`config.mk`:
```
export PLATFORM = ihp-sg13g2
export DESIGN_NAME = vc_input_buffer_onoff
export DESIGN_NICKNAME = d
export VERILOG_FILES = /design/src/rtl/vc_input_buffer_onoff_pkg.sv /design/src/rtl/vc_input_buffer_onoff_fifo.sv /design/src/rtl/vc_input_buffer_onoff.sv
export SDC_FILE = /design/constraint.sdc
export NUM_CORES = 2
export LEC_CHECK = 0
export BUFFER_PORTS_ARGS = -buffer_cell sg13g2_buf_4
export CORE_MARGIN = 24
export CORE_UTILIZATION = 55
export DETAILED_ROUTE_END_ITERATION = 10
export PLACE_DENSITY = 0.78
export SLEW_MARGIN = 20
export SYNTH_ARGS = -nofsm -noshare
export SYNTH_HDL_FRONTEND = slang
export SYNTH_SLANG_ARGS = --single-unit
export TNS_END_PERCENT = 50
```
`constraint.sdc`:
```
create_clock -name clk -period 1.36 [get_ports clk]
set_clock_uncertainty 0.05 [all_clocks]
set_input_delay 0.068 -clock clk [delete_from_list [all_inputs] [get_ports clk]]
set_output_delay 0.068 -clock clk [all_outputs]
set_load 0.02 [all_outputs]
```
`src/rtl/vc_input_buffer_onoff_pkg.sv`:
```
// Router-wide constants, types and the on/off hysteresis rule shared by the
// per-VC input buffers.
package vc_input_buffer_onoff_pkg;

    localparam int VC_NUM    = 4;
    localparam int FLIT_W    = 64;
    localparam int DEPTH_DEF = 8;

    // Flits that can still arrive after on_off is raised: one cycle for the
    // registered stop signal to reach the upstream allocator, one for the
    // flit already on the wire.
    localparam int LINK_RTT = 2;

    // Stop early enough that in-flight flits still fit, and resume once the
    // buffer has drained to the same margin so the pipe refills without a gap.
    localparam int OFF_THRESH_DEF = DEPTH_DEF - LINK_RTT;
    localparam int ON_THRESH_DEF  = LINK_RTT;

    typedef logic [FLIT_W-1:0]          flit_t;
    typedef logic [$clog2(VC_NUM)-1:0]  vc_id_t;

    // Hysteresis: raise at or above the off threshold, drop at or below the
    // on threshold, otherwise keep the current state.
    function automatic logic onoff_next(input logic cur, input int level,
                                        input int off_t, input int on_t);
        if (!cur && level >= off_t) return 1'b1;
        if (cur && level <= on_t)   return 1'b0;
        return cur;
    endfunction

endpackage

```
`src/rtl/vc_input_buffer_onoff_fifo.sv`:
```
// Single-VC first-word-fall-through FIFO with occupancy count and a
// registered on/off stop flag driven by occupancy hysteresis.
module vc_onoff_fifo
    import vc_input_buffer_onoff_pkg::*;
#(
    parameter int DATA_W     = 64,
    parameter int DEPTH      = 8,
    parameter int OFF_THRESH = 6,
    parameter int ON_THRESH  = 2
) (
    input  logic                       clk,
    input  logic                       reset,
    input  logic                       wr_en,
    input  logic [DATA_W-1:0]          wr_data,
    input  logic                       rd_en,
    output logic [DATA_W-1:0]          head,
    output logic [$clog2(DEPTH):0]     count,
    output logic                       empty,
    output logic                       full,
    output logic                       on_off
);

    localparam int AW = $clog2(DEPTH);
    localparam logic [AW:0] FULL_CNT = (AW+1)'(DEPTH);

    logic [DATA_W-1:0] mem [DEPTH];
    logic [AW-1:0]     wptr;
    logic [AW-1:0]     rptr;
    logic [AW:0]       cnt;
    logic [AW:0]       cnt_nxt;
    logic              push_ok;
    logic              pop_ok;

    assign empty = (cnt == '0);
    assign full  = (cnt == FULL_CNT);

    // A pop in the same cycle frees the slot, so a write to a full VC with a
    // concurrent read is accepted.
    assign push_ok = wr_en && (!full || rd_en);
    assign pop_ok  = rd_en && !empty;
    assign cnt_nxt = cnt + (AW+1)'(push_ok) - (AW+1)'(pop_ok);

    assign head  = mem[rptr];
    assign count = cnt;

    // Storage: data slots are not reset; the count guards their validity.
    always_ff @(posedge clk) begin
        if (push_ok) mem[wptr] <= wr_data;
    end

    // Pointers, occupancy and the stop flag, which sees post-update occupancy.
    always_ff @(posedge clk or negedge reset) begin
        if (!reset) begin
            wptr   <= '0;
            rptr   <= '0;
            cnt    <= '0;
            on_off <= 1'b0;
        end else begin
            if (push_ok) wptr <= wptr + AW'(1);
            if (pop_ok)  rptr <= rptr + AW'(1);
            cnt    <= cnt_nxt;
            on_off <= onoff_next(on_off, int'(cnt_nxt), OFF_THRESH, ON_THRESH);
        end
    end

endmodule

```
`src/rtl/vc_input_buffer_onoff.sv`:
```
// Per-port input buffer: one FWFT FIFO per virtual channel, a registered
// per-VC on/off stop signal back to the upstream router, and registered
// overflow/underflow pulses.
module vc_input_buffer_onoff #(
    parameter int VC_NUM     = vc_input_buffer_onoff_pkg::VC_NUM,
    parameter int FLIT_W     = vc_input_buffer_onoff_pkg::FLIT_W,
    parameter int DEPTH      = vc_input_buffer_onoff_pkg::DEPTH_DEF,
    parameter int OFF_THRESH = vc_input_buffer_onoff_pkg::OFF_THRESH_DEF,
    parameter int ON_THRESH  = vc_input_buffer_onoff_pkg::ON_THRESH_DEF
) (
    input  logic                             clk,
    input  logic                             reset,
    input  logic                             wr_en,
    input  logic [$clog2(VC_NUM)-1:0]        wr_vc,
    input  logic [FLIT_W-1:0]                wr_flit,
    input  logic [VC_NUM-1:0]                rd_en,
    output logic [VC_NUM-1:0][FLIT_W-1:0]    head_flit,
    output logic [VC_NUM-1:0]                head_valid,
    output logic [VC_NUM-1:0]                on_off,
    output logic                             overflow_err,
    output logic                             underflow_err
);

    import vc_input_buffer_onoff_pkg::*;

    localparam int CW = $clog2(DEPTH);

    logic [VC_NUM-1:0]         wr_sel;
    logic [VC_NUM-1:0]         vc_empty;
    logic [VC_NUM-1:0]         vc_full;
    logic [VC_NUM-1:0][CW:0]   vc_count;
    logic                      ovf_now;
    logic                      unf_now;

    // Decode the target VC; an out-of-range VC selects nothing.
    always_comb begin
        wr_sel = '0;
        for (int v = 0; v < VC_NUM; v++) begin
            if (wr_en && (int'(wr_vc) == v)) wr_sel[v] = 1'b1;
        end
    end

    // A dropped write is either an invalid VC or a full VC with no pop.
    assign ovf_now = (wr_en && !(|wr_sel)) || (|(wr_sel & vc_full & ~rd_en));
    assign unf_now = |(rd_en & vc_empty);

    for (genvar gv = 0; gv < VC_NUM; gv++) begin : g_vc
        vc_onoff_fifo #(
            .DATA_W     (FLIT_W),
            .DEPTH      (DEPTH),
            .OFF_THRESH (OFF_THRESH),
            .ON_THRESH  (ON_THRESH)
        ) u_fifo (
            .clk     (clk),
            .reset   (reset),
            .wr_en   (wr_sel[gv]),
            .wr_data (wr_flit),
            .rd_en   (rd_en[gv]),
            .head    (head_flit[gv]),
            .count   (vc_count[gv]),
            .empty   (vc_empty[gv]),
            .full    (vc_full[gv]),
            .on_off  (on_off[gv])
        );
        assign head_valid[gv] = (vc_count[gv] != '0);
    end

    // Error pulses: one registered cycle, merged across all VCs.
    always_ff @(posedge clk or negedge reset) begin
        if (!reset) begin
            overflow_err  <= 1'b0;
            underflow_err <= 1'b0;
        end else begin
            overflow_err  <= ovf_now;
            underflow_err <= unf_now;
        end
    end

endmodule

```
`ihp-sg13g2_excerpts/config.mk`:
```
# From ihp-sg13g2/config.mk (excerpt)
# A value set with ?= is a default, which the design's own settings replace.
export DONT_USE_CELLS += \
sg13g2_lgcp_1 \
sg13g2_sighold \
sg13g2_slgcp_1 \
sg13g2_dfrbp_2
export CORE_MARGIN ?= 17.5
export PLACE_DENSITY ?= 0.65
export MIN_ROUTING_LAYER    ?= Metal2
export MAX_ROUTING_LAYER    ?= Metal5
```
`ihp-sg13g2_excerpts/tech.lef`:
```
# From ihp-sg13g2/lef/sg13g2_tech.lef (excerpt)
LAYER Metal2
  TYPE ROUTING ;
  DIRECTION VERTICAL ;
  PITCH 0.48 ;
  WIDTH 0.20 ;
END Metal2
LAYER Metal3
  TYPE ROUTING ;
  DIRECTION HORIZONTAL ;
  PITCH 0.42 ;
  WIDTH 0.20 ;
END Metal3
LAYER Metal4
  TYPE ROUTING ;
  DIRECTION VERTICAL ;
  PITCH 0.48 ;
  WIDTH 0.20 ;
END Metal4
LAYER Metal5
  TYPE ROUTING ;
  DIRECTION HORIZONTAL ;
  PITCH 0.42 ;
  WIDTH 0.20 ;
END Metal5
# From ihp-sg13g2/lef/sg13g2_stdcell.lef (excerpt)
SITE CoreSite
  CLASS CORE ;
  SIZE 0.48 BY 3.78 ;
END CoreSite
```
`ihp-sg13g2_excerpts/setRC.tcl`:
```
# From ihp-sg13g2/setRC.tcl (excerpt)
# kohm/um and pF/um, for estimates until the routed wires are extracted.
set_layer_rc -layer Metal2 -resistance 2.53519E-03 -capacitance 1.69121E-04
set_layer_rc -layer Metal3 -resistance 1.54329E-03 -capacitance 1.82832E-04
set_layer_rc -layer Metal4 -resistance 6.31424E-04 -capacitance 1.66454E-04
set_layer_rc -layer Metal5 -resistance 6.84051E-04 -capacitance 8.57431E-05
set_wire_rc -signal -resistance 2.07259E-03 -capacitance 1.73072E-04
set_wire_rc -clock -resistance 2.48603E-03 -capacitance 1.44812E-04
```
`ihp-sg13g2_excerpts/cells.lib`:
```
/* Parts of the Liberty data used for synthesis and timing (excerpt, values as in the source). It
   holds, for a selection of cell families, the type with the most total area after synthesis. Some
   cells of the worst setup path after layout are included. Some of that path's arcs have their
   delay table, with only the index points near the path's slews and loads. The other tables are
   samples, cut to their first index points. Everything else is left out. */
/* ihp-sg13g2/lib/sg13g2_stdcell_typ_1p20V_25C.lib */
library (sg13g2_stdcell_typ_1p20V_25C) {
  delay_model : table_lookup;
  capacitive_load_unit (1,pf);
  leakage_power_unit : "1pW";
  time_unit : "1ns";
  voltage_unit : "1V";
  nom_temperature : 25;
  nom_voltage : 1.2;
  operating_conditions (sg13g2_stdcell_typ_1p20V_25C) {
    process : 1;
    temperature : 25;
    voltage : 1.2;
  }
  power_lut_template (POWER_7x7ds1) {
    variable_1 : input_transition_time;
    variable_2 : total_output_net_capacitance;
  }
  lu_table_template (TIMING_DELAY_7x7ds1) {
    variable_1 : input_net_transition;
    variable_2 : total_output_net_capacitance;
  }
  power_lut_template (passive_POWER_7x1ds1) {
    variable_1 : input_transition_time;
  }
  cell (sg13g2_buf_16) {
    area : 45.36;
    cell_leakage_power : 1385.39;
    pin (X) {
      direction : "output";
      function : "A";
      timing () {
        related_pin : "A";
        timing_sense : positive_unate;
        timing_type : combinational;
        cell_rise (TIMING_DELAY_7x7ds1) {
          index_1 ("0.0186, 0.0966, 0.174");
          index_2 ("0.001, 0.3744, 0.624");
          values ( \
            "0.0559696, 0.129942, 0.174003", \
            "0.09361, 0.168776, 0.212744", \
            "0.118026, 0.195208, 0.238981" \
          );
        }
      }
    }
    pin (A) {
      direction : "input";
      capacitance : 0.0170499;
      rise_capacitance : 0.0173358;
      fall_capacitance : 0.016764;
    }
  }
  cell (sg13g2_buf_4) {
    area : 14.5152;
    pin (X) {
      direction : "output";
      function : "A";
      timing () {
        related_pin : "A";
        timing_sense : positive_unate;
        timing_type : combinational;
        cell_fall (TIMING_DELAY_7x7ds1) {
          index_1 ("0.0186, 0.0966");
          index_2 ("0.001, 0.0936, 0.156");
          values ( \
            "0.0624446, 0.126646, 0.162059", \
            "0.0998451, 0.165055, 0.200625" \
          );
        }
      }
    }
    pin (A) {
      direction : "input";
      capacitance : 0.00370215;
      rise_capacitance : 0.0038592;
      fall_capacitance : 0.00354511;
    }
  }
  cell (sg13g2_dfrbpq_1) {
    area : 48.9888;
    cell_leakage_power : 510.516;
    pin (Q) {
      direction : "output";
      function : "IQ";
    }
    pin (CLK) {
      direction : "input";
      capacitance : 0.00276968;
      rise_capacitance : 0.00296935;
      fall_capacitance : 0.00253673;
      internal_power () {
        rise_power (passive_POWER_7x1ds1) {
          index_1 ("0.0186, 0.0966, 0.174");
          values ( \
            "0.0110468, 0.0106605, 0.0106869" \
          );
        }
      }
    }
    pin (D) {
      direction : "input";
      capacitance : 0.00141962;
      rise_capacitance : 0.00140953;
      fall_capacitance : 0.00142972;
    }
    pin (RESET_B) {
      direction : "input";
      capacitance : 0.00508666;
      rise_capacitance : 0.00509659;
      fall_capacitance : 0.00507838;
    }
    ff (IQ,IQN) {
      clear : "RESET_B'";
      clocked_on : "CLK";
      next_state : "D";
    }
  }
  cell (sg13g2_dfrbpq_2) {
    area : 50.8032;
    pin (Q) {
      direction : "output";
      function : "IQ";
      timing () {
        related_pin : "CLK";
        timing_sense : non_unate;
        timing_type : rising_edge;
        cell_rise (TIMING_DELAY_7x7ds1) {
          index_1 ("0.0186, 0.0966, 0.174");
          index_2 ("0.001, 0.0468");
          values ( \
            "0.167479, 0.239245", \
            "0.205028, 0.276785", \
            "0.230715, 0.302456" \
          );
        }
      }
    }
    pin (CLK) {
      direction : "input";
      capacitance : 0.00277906;
      rise_capacitance : 0.00297907;
      fall_capacitance : 0.00254571;
    }
    pin (D) {
      direction : "input";
      capacitance : 0.00142328;
      rise_capacitance : 0.00141333;
      fall_capacitance : 0.00143324;
    }
    pin (RESET_B) {
      direction : "input";
      capacitance : 0.00513072;
      rise_capacitance : 0.00514108;
      fall_capacitance : 0.00512209;
    }
    ff (IQ,IQN) {
      clear : "RESET_B'";
      clocked_on : "CLK";
      next_state : "D";
    }
  }
  cell (sg13g2_mux2_1) {
    area : 18.144;
    cell_leakage_power : 246.339;
    pin (X) {
      direction : "output";
      function : "(!S*A0)+(S*A1)";
      internal_power () {
        related_pin : "S";
        rise_power (POWER_7x7ds1) {
          index_1 ("0.0186, 0.0966");
          index_2 ("0.001, 0.0234");
          values ( \
            "0.00907677, 0.00945737", \
            "0.00898543, 0.00934673" \
          );
        }
      }
    }
    pin (A0) {
      direction : "input";
      capacitance : 0.00278055;
      rise_capacitance : 0.00282301;
      fall_capacitance : 0.00273808;
    }
    pin (A1) {
      direction : "input";
      capacitance : 0.00288461;
      rise_capacitance : 0.0029269;
      fall_capacitance : 0.00284232;
    }
    pin (S) {
      direction : "input";
      capacitance : 0.00505031;
      rise_capacitance : 0.00509659;
      fall_capacitance : 0.00500403;
    }
  }
  cell (sg13g2_mux2_2) {
    area : 19.9584;
    pin (X) {
      direction : "output";
      function : "(!S*A0)+(S*A1)";
      timing () {
        related_pin : "A0";
        timing_sense : positive_unate;
        timing_type : combinational;
        cell_fall (TIMING_DELAY_7x7ds1) {
          index_1 ("0.0186, 0.0966");
          index_2 ("0.001, 0.0468, 0.078");
          values ( \
            "0.117344, 0.205617, 0.244768", \
            "0.150593, 0.239095, 0.278648" \
          );
        }
      }
    }
    pin (A0) {
      direction : "input";
      capacitance : 0.00277208;
      rise_capacitance : 0.00281155;
      fall_capacitance : 0.0027326;
    }
    pin (A1) {
      direction : "input";
      capacitance : 0.00287527;
      rise_capacitance : 0.00291488;
      fall_capacitance : 0.00283566;
    }
    pin (S) {
      direction : "input";
      capacitance : 0.00504218;
      rise_capacitance : 0.0050886;
      fall_capacitance : 0.00499575;
    }
  }
  cell (sg13g2_nand3_1) {
    area : 9.072;
    cell_leakage_power : 87.1848;
    pin (Y) {
      direction : "output";
      function : "!(A*B*C)";
    }
    pin (A) {
      direction : "input";
      capacitance : 0.00287977;
      rise_capacitance : 0.00291574;
      fall_capacitance : 0.0028438;
    }
    pin (B) {
      direction : "input";
      capacitance : 0.00300949;
      rise_capacitance : 0.00311491;
      fall_capacitance : 0.00290407;
    }
    pin (C) {
      direction : "input";
      capacitance : 0.00297917;
      rise_capacitance : 0.00310025;
      fall_capacitance : 0.00285809;
    }
  }
  cell (sg13g2_xnor2_1) {
    area : 14.5152;
    cell_leakage_power : 194.767;
    pin (Y) {
      direction : "output";
      function : "!(A^B)";
    }
    pin (A) {
      direction : "input";
      capacitance : 0.00562179;
      rise_capacitance : 0.00565498;
      fall_capacitance : 0.0055886;
    }
    pin (B) {
      direction : "input";
      capacitance : 0.00508831;
      rise_capacitance : 0.00510961;
      fall_capacitance : 0.00506701;
    }
  }
}
```
* Word-level counts from Yosys, hierarchy flattened
Memory sizes are Yosys's and may differ from the RTL's. Index checks and enable logic that the tools add are counted.
Word-level totals: RAM bits 2048, memories 4, input port bits 73, output and inout port bits 266, word-level logic and storage cells 152, bits in registers 46
Memories:
- g_vc[0].u_fifo.mem | words 8, width 64, read ports 1, clocked after Yosys merged registers in 0, wr ports 1, line vc_input_buffer_onoff_fifo.sv:26 | logic [DATA_W-1:0] mem [DEPTH];
- g_vc[1].u_fifo.mem | words 8, width 64, read ports 1, clocked after Yosys merged registers in 0, wr ports 1, line vc_input_buffer_onoff_fifo.sv:26
- g_vc[2].u_fifo.mem | words 8, width 64, read ports 1, clocked after Yosys merged registers in 0, wr ports 1, line vc_input_buffer_onoff_fifo.sv:26
- g_vc[3].u_fifo.mem | words 8, width 64, read ports 1, clocked after Yosys merged registers in 0, wr ports 1, line vc_input_buffer_onoff_fifo.sv:26
Cells by class: add/subtract/negate cells 16, muxes and demuxes 40, eq/ne operators 7, $lt $le $gt $ge 8, bitwise gates (word level) 4, reductions and logical operators 55
Operator list (count):
- 2-to-1 mux 1 bit | 40
- adder 3 x 1 -> 3 bit (second input constant) | 8
- logical AND 1 bit | 21
- adder 4 x 1 -> 4 bit | 4
- == test 4 bit (second input constant) | 4
- greater-or-equal comparator 4 x 3 -> 1 bit (second input constant) | 4
- <= comparator 4 x 2 -> 1 bit (second input constant) | 4
- logical NOT 4 bit | 4
- nonzero test 4 bit | 4
- subtractor 4 x 1 -> 4 bit | 4
- logical NOT 1 bit | 13
- bitwise AND 4 bit | 3
- OR reduction 4 bit | 3
- nonzero test 2 bit | 4
- logical OR 1 bit | 5
- == test 2 bit (second input constant) | 2
- inverter 4 bit | 1
- == test 2 x 1 -> 1 bit (second input constant) | 1
- logical NOT 2 bit | 1

* Logic depth before layout (Yosys ltp)
depth after elaboration 12, mapped depth 13, mapped depth without buffers 6

* Cells and area by module
From an unflattened synthesis, not the netlist that was laid out.
Unflattened totals: cells, all modules 5885, area, all modules 181436.1 um2
Modules (own cells, without submodules):
- vc_onoff_fifo | sequential area each 25621.1 um2, area an instance 45272.9 um2, cells an instance 1465, instances 4
- vc_input_buffer_onoff | sequential area each 98.0 um2, area an instance 344.7 um2, cells an instance 25, instances 1

* Least setup slack after synthesis
No wires, ideal clock.
path type flip-flop to flip-flop, start point reg g_vc[1].u_fifo.cnt[3], end point mem g_vc[1].u_fifo.mem[7][13], path buffers 6, arrival 1.286 ns, stages on the path, launching flop included 13, required time 1.188 ns, slack -0.099 ns, setup time 0.122 ns, clock period less this slack 1.459 ns, path through dfrbpq_1 -> buf_8 -> nor2b_2 -> and2_1 -> buf_4 -> a21oi_2 -> and2_1 -> buf_8 -> and3_1 -> buf_4 -> buf_16 -> buf_16 -> mux2_1
On the way: word-level cells in the longest chain between the ends 6
Ends and longest elaborated chain:
- from (decl) | line vc_input_buffer_onoff_fifo.sv:29 | logic [AW:0] cnt;
- from (signal assigned) | line vc_input_buffer_onoff_fifo.sv:61 | cnt <= cnt_nxt;
- == test 4 bit | line vc_input_buffer_onoff_fifo.sv:35 | assign full = (cnt == FULL_CNT);
- logical NOT 1 bit | line vc_input_buffer_onoff_fifo.sv:39 | assign push_ok = wr_en && (!full || rd_en);
- logical OR 1 bit | line vc_input_buffer_onoff_fifo.sv:39
- logical AND 1 bit | line vc_input_buffer_onoff_fifo.sv:39
- 2-to-1 mux 1 bit | line vc_input_buffer_onoff_fifo.sv:48 | if (push_ok) mem[wptr] <= wr_data;
- 2-to-1 mux 1 bit (not written as such) | line vc_input_buffer_onoff_fifo.sv:48
- to (decl) | line vc_input_buffer_onoff_fifo.sv:26
No other way between the ends.

* The excerpt's cells in the synthesized netlist
Cells by type:
- dfrbpq_1 | count 2094, total area 102582.5 um2
- mux2_1 | count 2305, total area 41821.9 um2
- buf_16 | count 78, total area 3538.1 um2
- buf_4 | count 41, total area 595.1 um2
- xnor2_1 | count 29, total area 420.9 um2
- nand3_1 | count 25, total area 226.8 um2
- other types (35) | count 1340, total area 28473.2 um2
- total | count 5912, total area 177658.6 um2

* Worst setup path after layout, arc by arc
With extracted wires. A load is pins plus wire; the timer also models wire resistance, so a delay can differ from the table's value at that load.
Launch: path type flip-flop to output port, launch clock arrival 0.4527 ns
Arc by arc:
- dfrbpq_2 | timing arc CLK->Q, transitions rise->rise, input wire delay 0.0000 ns, slew at the input 0.0242 ns, fanout 2, load 0.0424 pF, cell delay 0.2346 ns, arrival at the output 0.6873 ns
- buf_16 | timing arc A->X, transitions rise->rise, input wire delay 0.0004 ns, slew at the input 0.0957 ns, fanout 8, load 0.1066 pF, cell delay 0.1111 ns, arrival at the output 0.7988 ns
- buf_2 | timing arc A->X, transitions rise->rise, input wire delay 0.0035 ns, slew at the input 0.0420 ns, fanout 3, load 0.0278 pF, cell delay 0.1083 ns, arrival at the output 0.9106 ns
- buf_16 | timing arc A->X, transitions rise->rise, input wire delay 0.0004 ns, slew at the input 0.0663 ns, fanout 8, load 0.1072 pF, cell delay 0.0988 ns, arrival at the output 1.0098 ns
- mux4_1 | timing arc S0->X, transitions rise->fall, input wire delay 0.0039 ns, slew at the input 0.0412 ns, fanout 1, load 0.0122 pF, cell delay 0.2465 ns, arrival at the output 1.2603 ns
- mux2_2 | timing arc A0->X, transitions fall->fall, input wire delay 0.0002 ns, slew at the input 0.0656 ns, fanout 1, load 0.0286 pF, cell delay 0.1900 ns, arrival at the output 1.4505 ns
- buf_4 | timing arc A->X, transitions fall->fall, input wire delay 0.0011 ns, slew at the input 0.0762 ns, fanout 1, load 0.0246 pF, cell delay 0.1064 ns, arrival at the output 1.5580 ns
End of the path: arrival 1.5585 ns, required time 1.2420 ns, slack -0.3165 ns

==> run metrics <==
well tap count 0; maximum level of the CTS H-tree 6; number of buffers added on ports between 300 and 400; ANT nets after route 0; final wirelength 336000 um; global-route wire length before repair 491000 um; PnR worst setup slack -317 ps; total routed wire length on the Metal2 layer roughly 190000 um; fraction of layout instances using a drive strength above 1 0.171; vertical die dimension around 620 um; average instance area after synthesis between 30 and 40 sq um; cell family with most CP delay multiplexers; Core Region 320000 sq um; placement-stage worst setup slack -665 ps; status finished with violations; cell leakage power 8160 nW; Cell Pwr Density 1200 nW/um^2; unrepaired setup endpoints after global routing yes; number of optimization iterations in the first detailed-route pass 5; area enclosed by the die boundary 380000 sq um; number of buffers between clock root and the deepest sink 4; cell area after technology mapping 178000 sq um; number of nets in the layout around 9300; Vias between 50000 and 60000; maximum VDD drop ~38 mV; number of sinks handled by clock tree synthesis 2094; crit path cell chain buf_16 -> buf_2 -> buf_16 -> mux4_1 -> mux2_2 -> buf_4; Slowest-stage cell, CP sg13g2_mux4_1; via count of the first global-routing pass 61000; clock-pin transition on the worst setup and hold timing paths about 20 ps; relative max-transition margin 0.879; clock tree from TritonCTS done; Synth-to-Final Area Change 26.6%; area share of the leading cell type in the synthesized netlist 0.577; total of endpoints with negative setup slack in the final report slightly above 2000; combined buffer and inverter count along the critical path 4; failing checks max-fanout violations, negative setup slack; critical setup path kind flop to output port; routed wire length on Metal4 just over 5000 um; Worst Setup Start Kind flop; instance count of the mapped netlist around 6000; number of maximum-capacitance constraint violations 0; global route total overflow 0; final worst path period share 1.23; transition time of the tightest slew-check pin a little over 300 ps; cell type with the highest aggregate area in the netlist sg13g2_dfrbpq_1; share of synthesized area occupied by flip-flops and latches 0.577; effective utilization at floorplan 0.555; clock network latency to the later pin of the worst-skew pair between 400 and 500 ps; DRC viols 0; final weighted congestion in routability-driven placement between 0.5 and 0.6; number of buffers inserted during clock tree synthesis approximately 340; FP Rows 149; data arrival time of the critical path roughly 1600 ps; wire length on Metal3 roughly 140000 um; via/cell ratio roughly 6; crit-path max FO 8; count of inserted antenna diode cells 0; Final Hold Fails 0; Die X-Extent 616 um; Boundary Pins between 300 and 400; class of the most critical hold timing path input pin to flop; kind of capture point of the worst setup path output port; highest clock rate roughly 600 MHz; pins over their fanout limit 1; endpoint required time on the critical path between 1000 and 1500 ps; pin count of the biggest net entering global routing 17; number of synthesized register bits 2094; initial antenna violation count 1; Syn. warnings 1; number of distinct library cell variants in the gate-level netlist after synthesis 41; commonest register cell after synthesis sg13g2_dfrbpq_1; Post-Route Hold Slack 178 ps; most prevalent standard cell on the critical path sg13g2_buf_16; number of design-rule violations left by the first detailed-router iteration 2382; detailed placer's ending HPWL between 200000 and 300000 um; setup TNS after final layout -225530 ps; drt wl/cell approximately 36 um; total routing resource utilization after global routing 0.110; Max stage delay on crit path between 200 and 300 ps; minimum period implied by the final worst setup slack about 1700 ps; root cell of the clock tree sg13g2_buf_16; number of slew-limit violations in the final report 0; cell types occupying the most area after synthesis sg13g2_dfrbpq_1 (58%), sg13g2_mux2_1 (24%), sg13g2_mux4_1 (11%)
==> path summary, 6_finish.rpt <==
check | from | to | slack (ps) | depth (start not counted)
min in group asynchronous | reset | g_vc[0].u_fifo.count[2] | 320 | 3
max | g_vc[2].u_fifo.rptr[0] | head_flit[182] | -320 | 6
max reg2reg | g_vc[1].u_fifo.count[3] | g_vc[1].u_fifo.mem[2][48] | -310 | 10
min | wr_flit[46] | g_vc[0].u_fifo.mem[0][46] | 180 | 3
max in group asynchronous | reset | g_vc[3].u_fifo.rptr[0] | 660 | 3
min reg2reg | g_vc[1].u_fifo.mem[0][30] | g_vc[1].u_fifo.mem[0][30] | 260 | 1
==> sequential cells by signal, indices dropped and copies added (netlist names) <==
signal	cells
g_vc.u_fifo.wptr	12
overflow_err	1
g_vc.u_fifo.mem	2048
g_vc.u_fifo.rptr	12
g_vc.u_fifo.on_off	4
underflow_err	1
g_vc.u_fifo.count	16
==> report_power, final <==
group	switching, mW	internal [mW]	total [mW]
combinational	30.8	53.2	83.9
sequential	9.59	120	129
clock	19.0	38.6	57.6
==> tightest hold or removal path, cell delays in order <==
cell and delay, ps:
sg13g2_dlygate4sd3_1 360, sg13g2_buf_4 100, sg13g2_mux2_1 110
==> final cells by class <==
class / instances / area (sq um)
repair buffers: 1639 / 26500
inverters: 21 / 114
clock buffers: 361 / 16400
multi-input cells: 3077 / 64400
clock inverters: 1 / 7.26
fillers: 12200 / 95200
flip-flops and latches: 2094 / 103000
tie cells: 2048 / 14900
==> kinds of logic (layout without fill, tap and decap cells) <==
group / count (synthesis) / after routing / synth area share
flip-flops: 2094 / 2094 / 0.577
AO/OA/AOI/OAI: 52 / 52 / 0.00299
multiplexers: 2817 / 2817 / 0.345
buffers and inverters: 740 / 2022 / 0.0614
XOR/XNOR: 30 / 30 / 0.00245
other: 1 / 2048 / 0.0000409
AND/OR/NAND/NOR: 178 / 178 / 0.0105
==> cells in the mapped netlist, types with 5 or more instances <==
master and instances:
sg13g2_mux2_1 2305, sg13g2_dfrbpq_1 2094, sg13g2_mux4_1 512, sg13g2_buf_1 393
sg13g2_buf_8 133, sg13g2_buf_16 78, sg13g2_buf_2 74, sg13g2_buf_4 41
sg13g2_xnor2_1 29, sg13g2_nand3_1 25, sg13g2_inv_1 21, sg13g2_a21oi_1 19
sg13g2_nand2_1 19, sg13g2_nor2_1 19, sg13g2_o21ai_1 17, sg13g2_nand2b_1 14
sg13g2_nand4_1 12, sg13g2_nand3b_1 11, sg13g2_nor3_1 11, sg13g2_and2_1 8
sg13g2_nor2_2 8, sg13g2_nor3_2 7, sg13g2_nor4_2 7, sg13g2_or2_1 7
sg13g2_or4_1 6, sg13g2_a21o_1 5, sg13g2_a221oi_1 5, sg13g2_a22oi_1 5
sg13g2_and3_1 5, sg13g2_nor2b_1 5
==> per-stage QoR <==
| step | instances | power [mW] | cell area (sq um) | utilization |
|---|---|---|---|---|
| finish | 9241 | 271 | 225000 | 0.703 |
| global route | 9241 | 280 | 225000 | 0.703 |
| CTS | 9195 | 268 | 223000 | 0.695 |
| detailed placement | 8705 | 206 | 202000 | 0.631 |
| global placement | 8701 | 204 | 202000 | 0.631 |
| floorplan | 7959 | 177 | 193000 | - |
==> cells in the final DEF (no fill, tap or decap), types with 9 or more instances in the layout <==
cell and instances:
sg13g2_a21oi_1 19, sg13g2_buf_1 520, sg13g2_buf_16 498, sg13g2_buf_2 165, sg13g2_buf_4 398, sg13g2_buf_8 328
sg13g2_dfrbpq_1 2085, sg13g2_dfrbpq_2 9, sg13g2_dlygate4sd3_1 91, sg13g2_inv_1 21, sg13g2_mux2_1 2153, sg13g2_mux2_2 152
sg13g2_mux4_1 512, sg13g2_nand2_1 19, sg13g2_nand2b_1 14, sg13g2_nand3_1 25, sg13g2_nand3b_1 11, sg13g2_nand4_1 12
sg13g2_nor2_1 19, sg13g2_nor3_1 11, sg13g2_o21ai_1 17, sg13g2_tiehi 2048, sg13g2_xnor2_1 29
==> per-layer routing <==
layer / track usage / vias to the layer above / share of wire
Metal5: 0 / - / 0.00014
Metal4: 0.00189 / 2 / 0.015
Metal3: 0.169 / 560 / 0.42
Metal2: 0.280 / 25900 / 0.57
Metal1: - / 28600 / -
==> repair_timing <==
action / 4_1_cts / 5_1_grt
pin swaps: 2 / 4
resized for setup: 321 / 215
endpoints found under the setup margin: 2026 / 2262
setup buffers: 37 / 52
hold buffers: 91 / 0
hold endpoints to repair: 2074 / 0
Power figures use the tool's default switching activity.
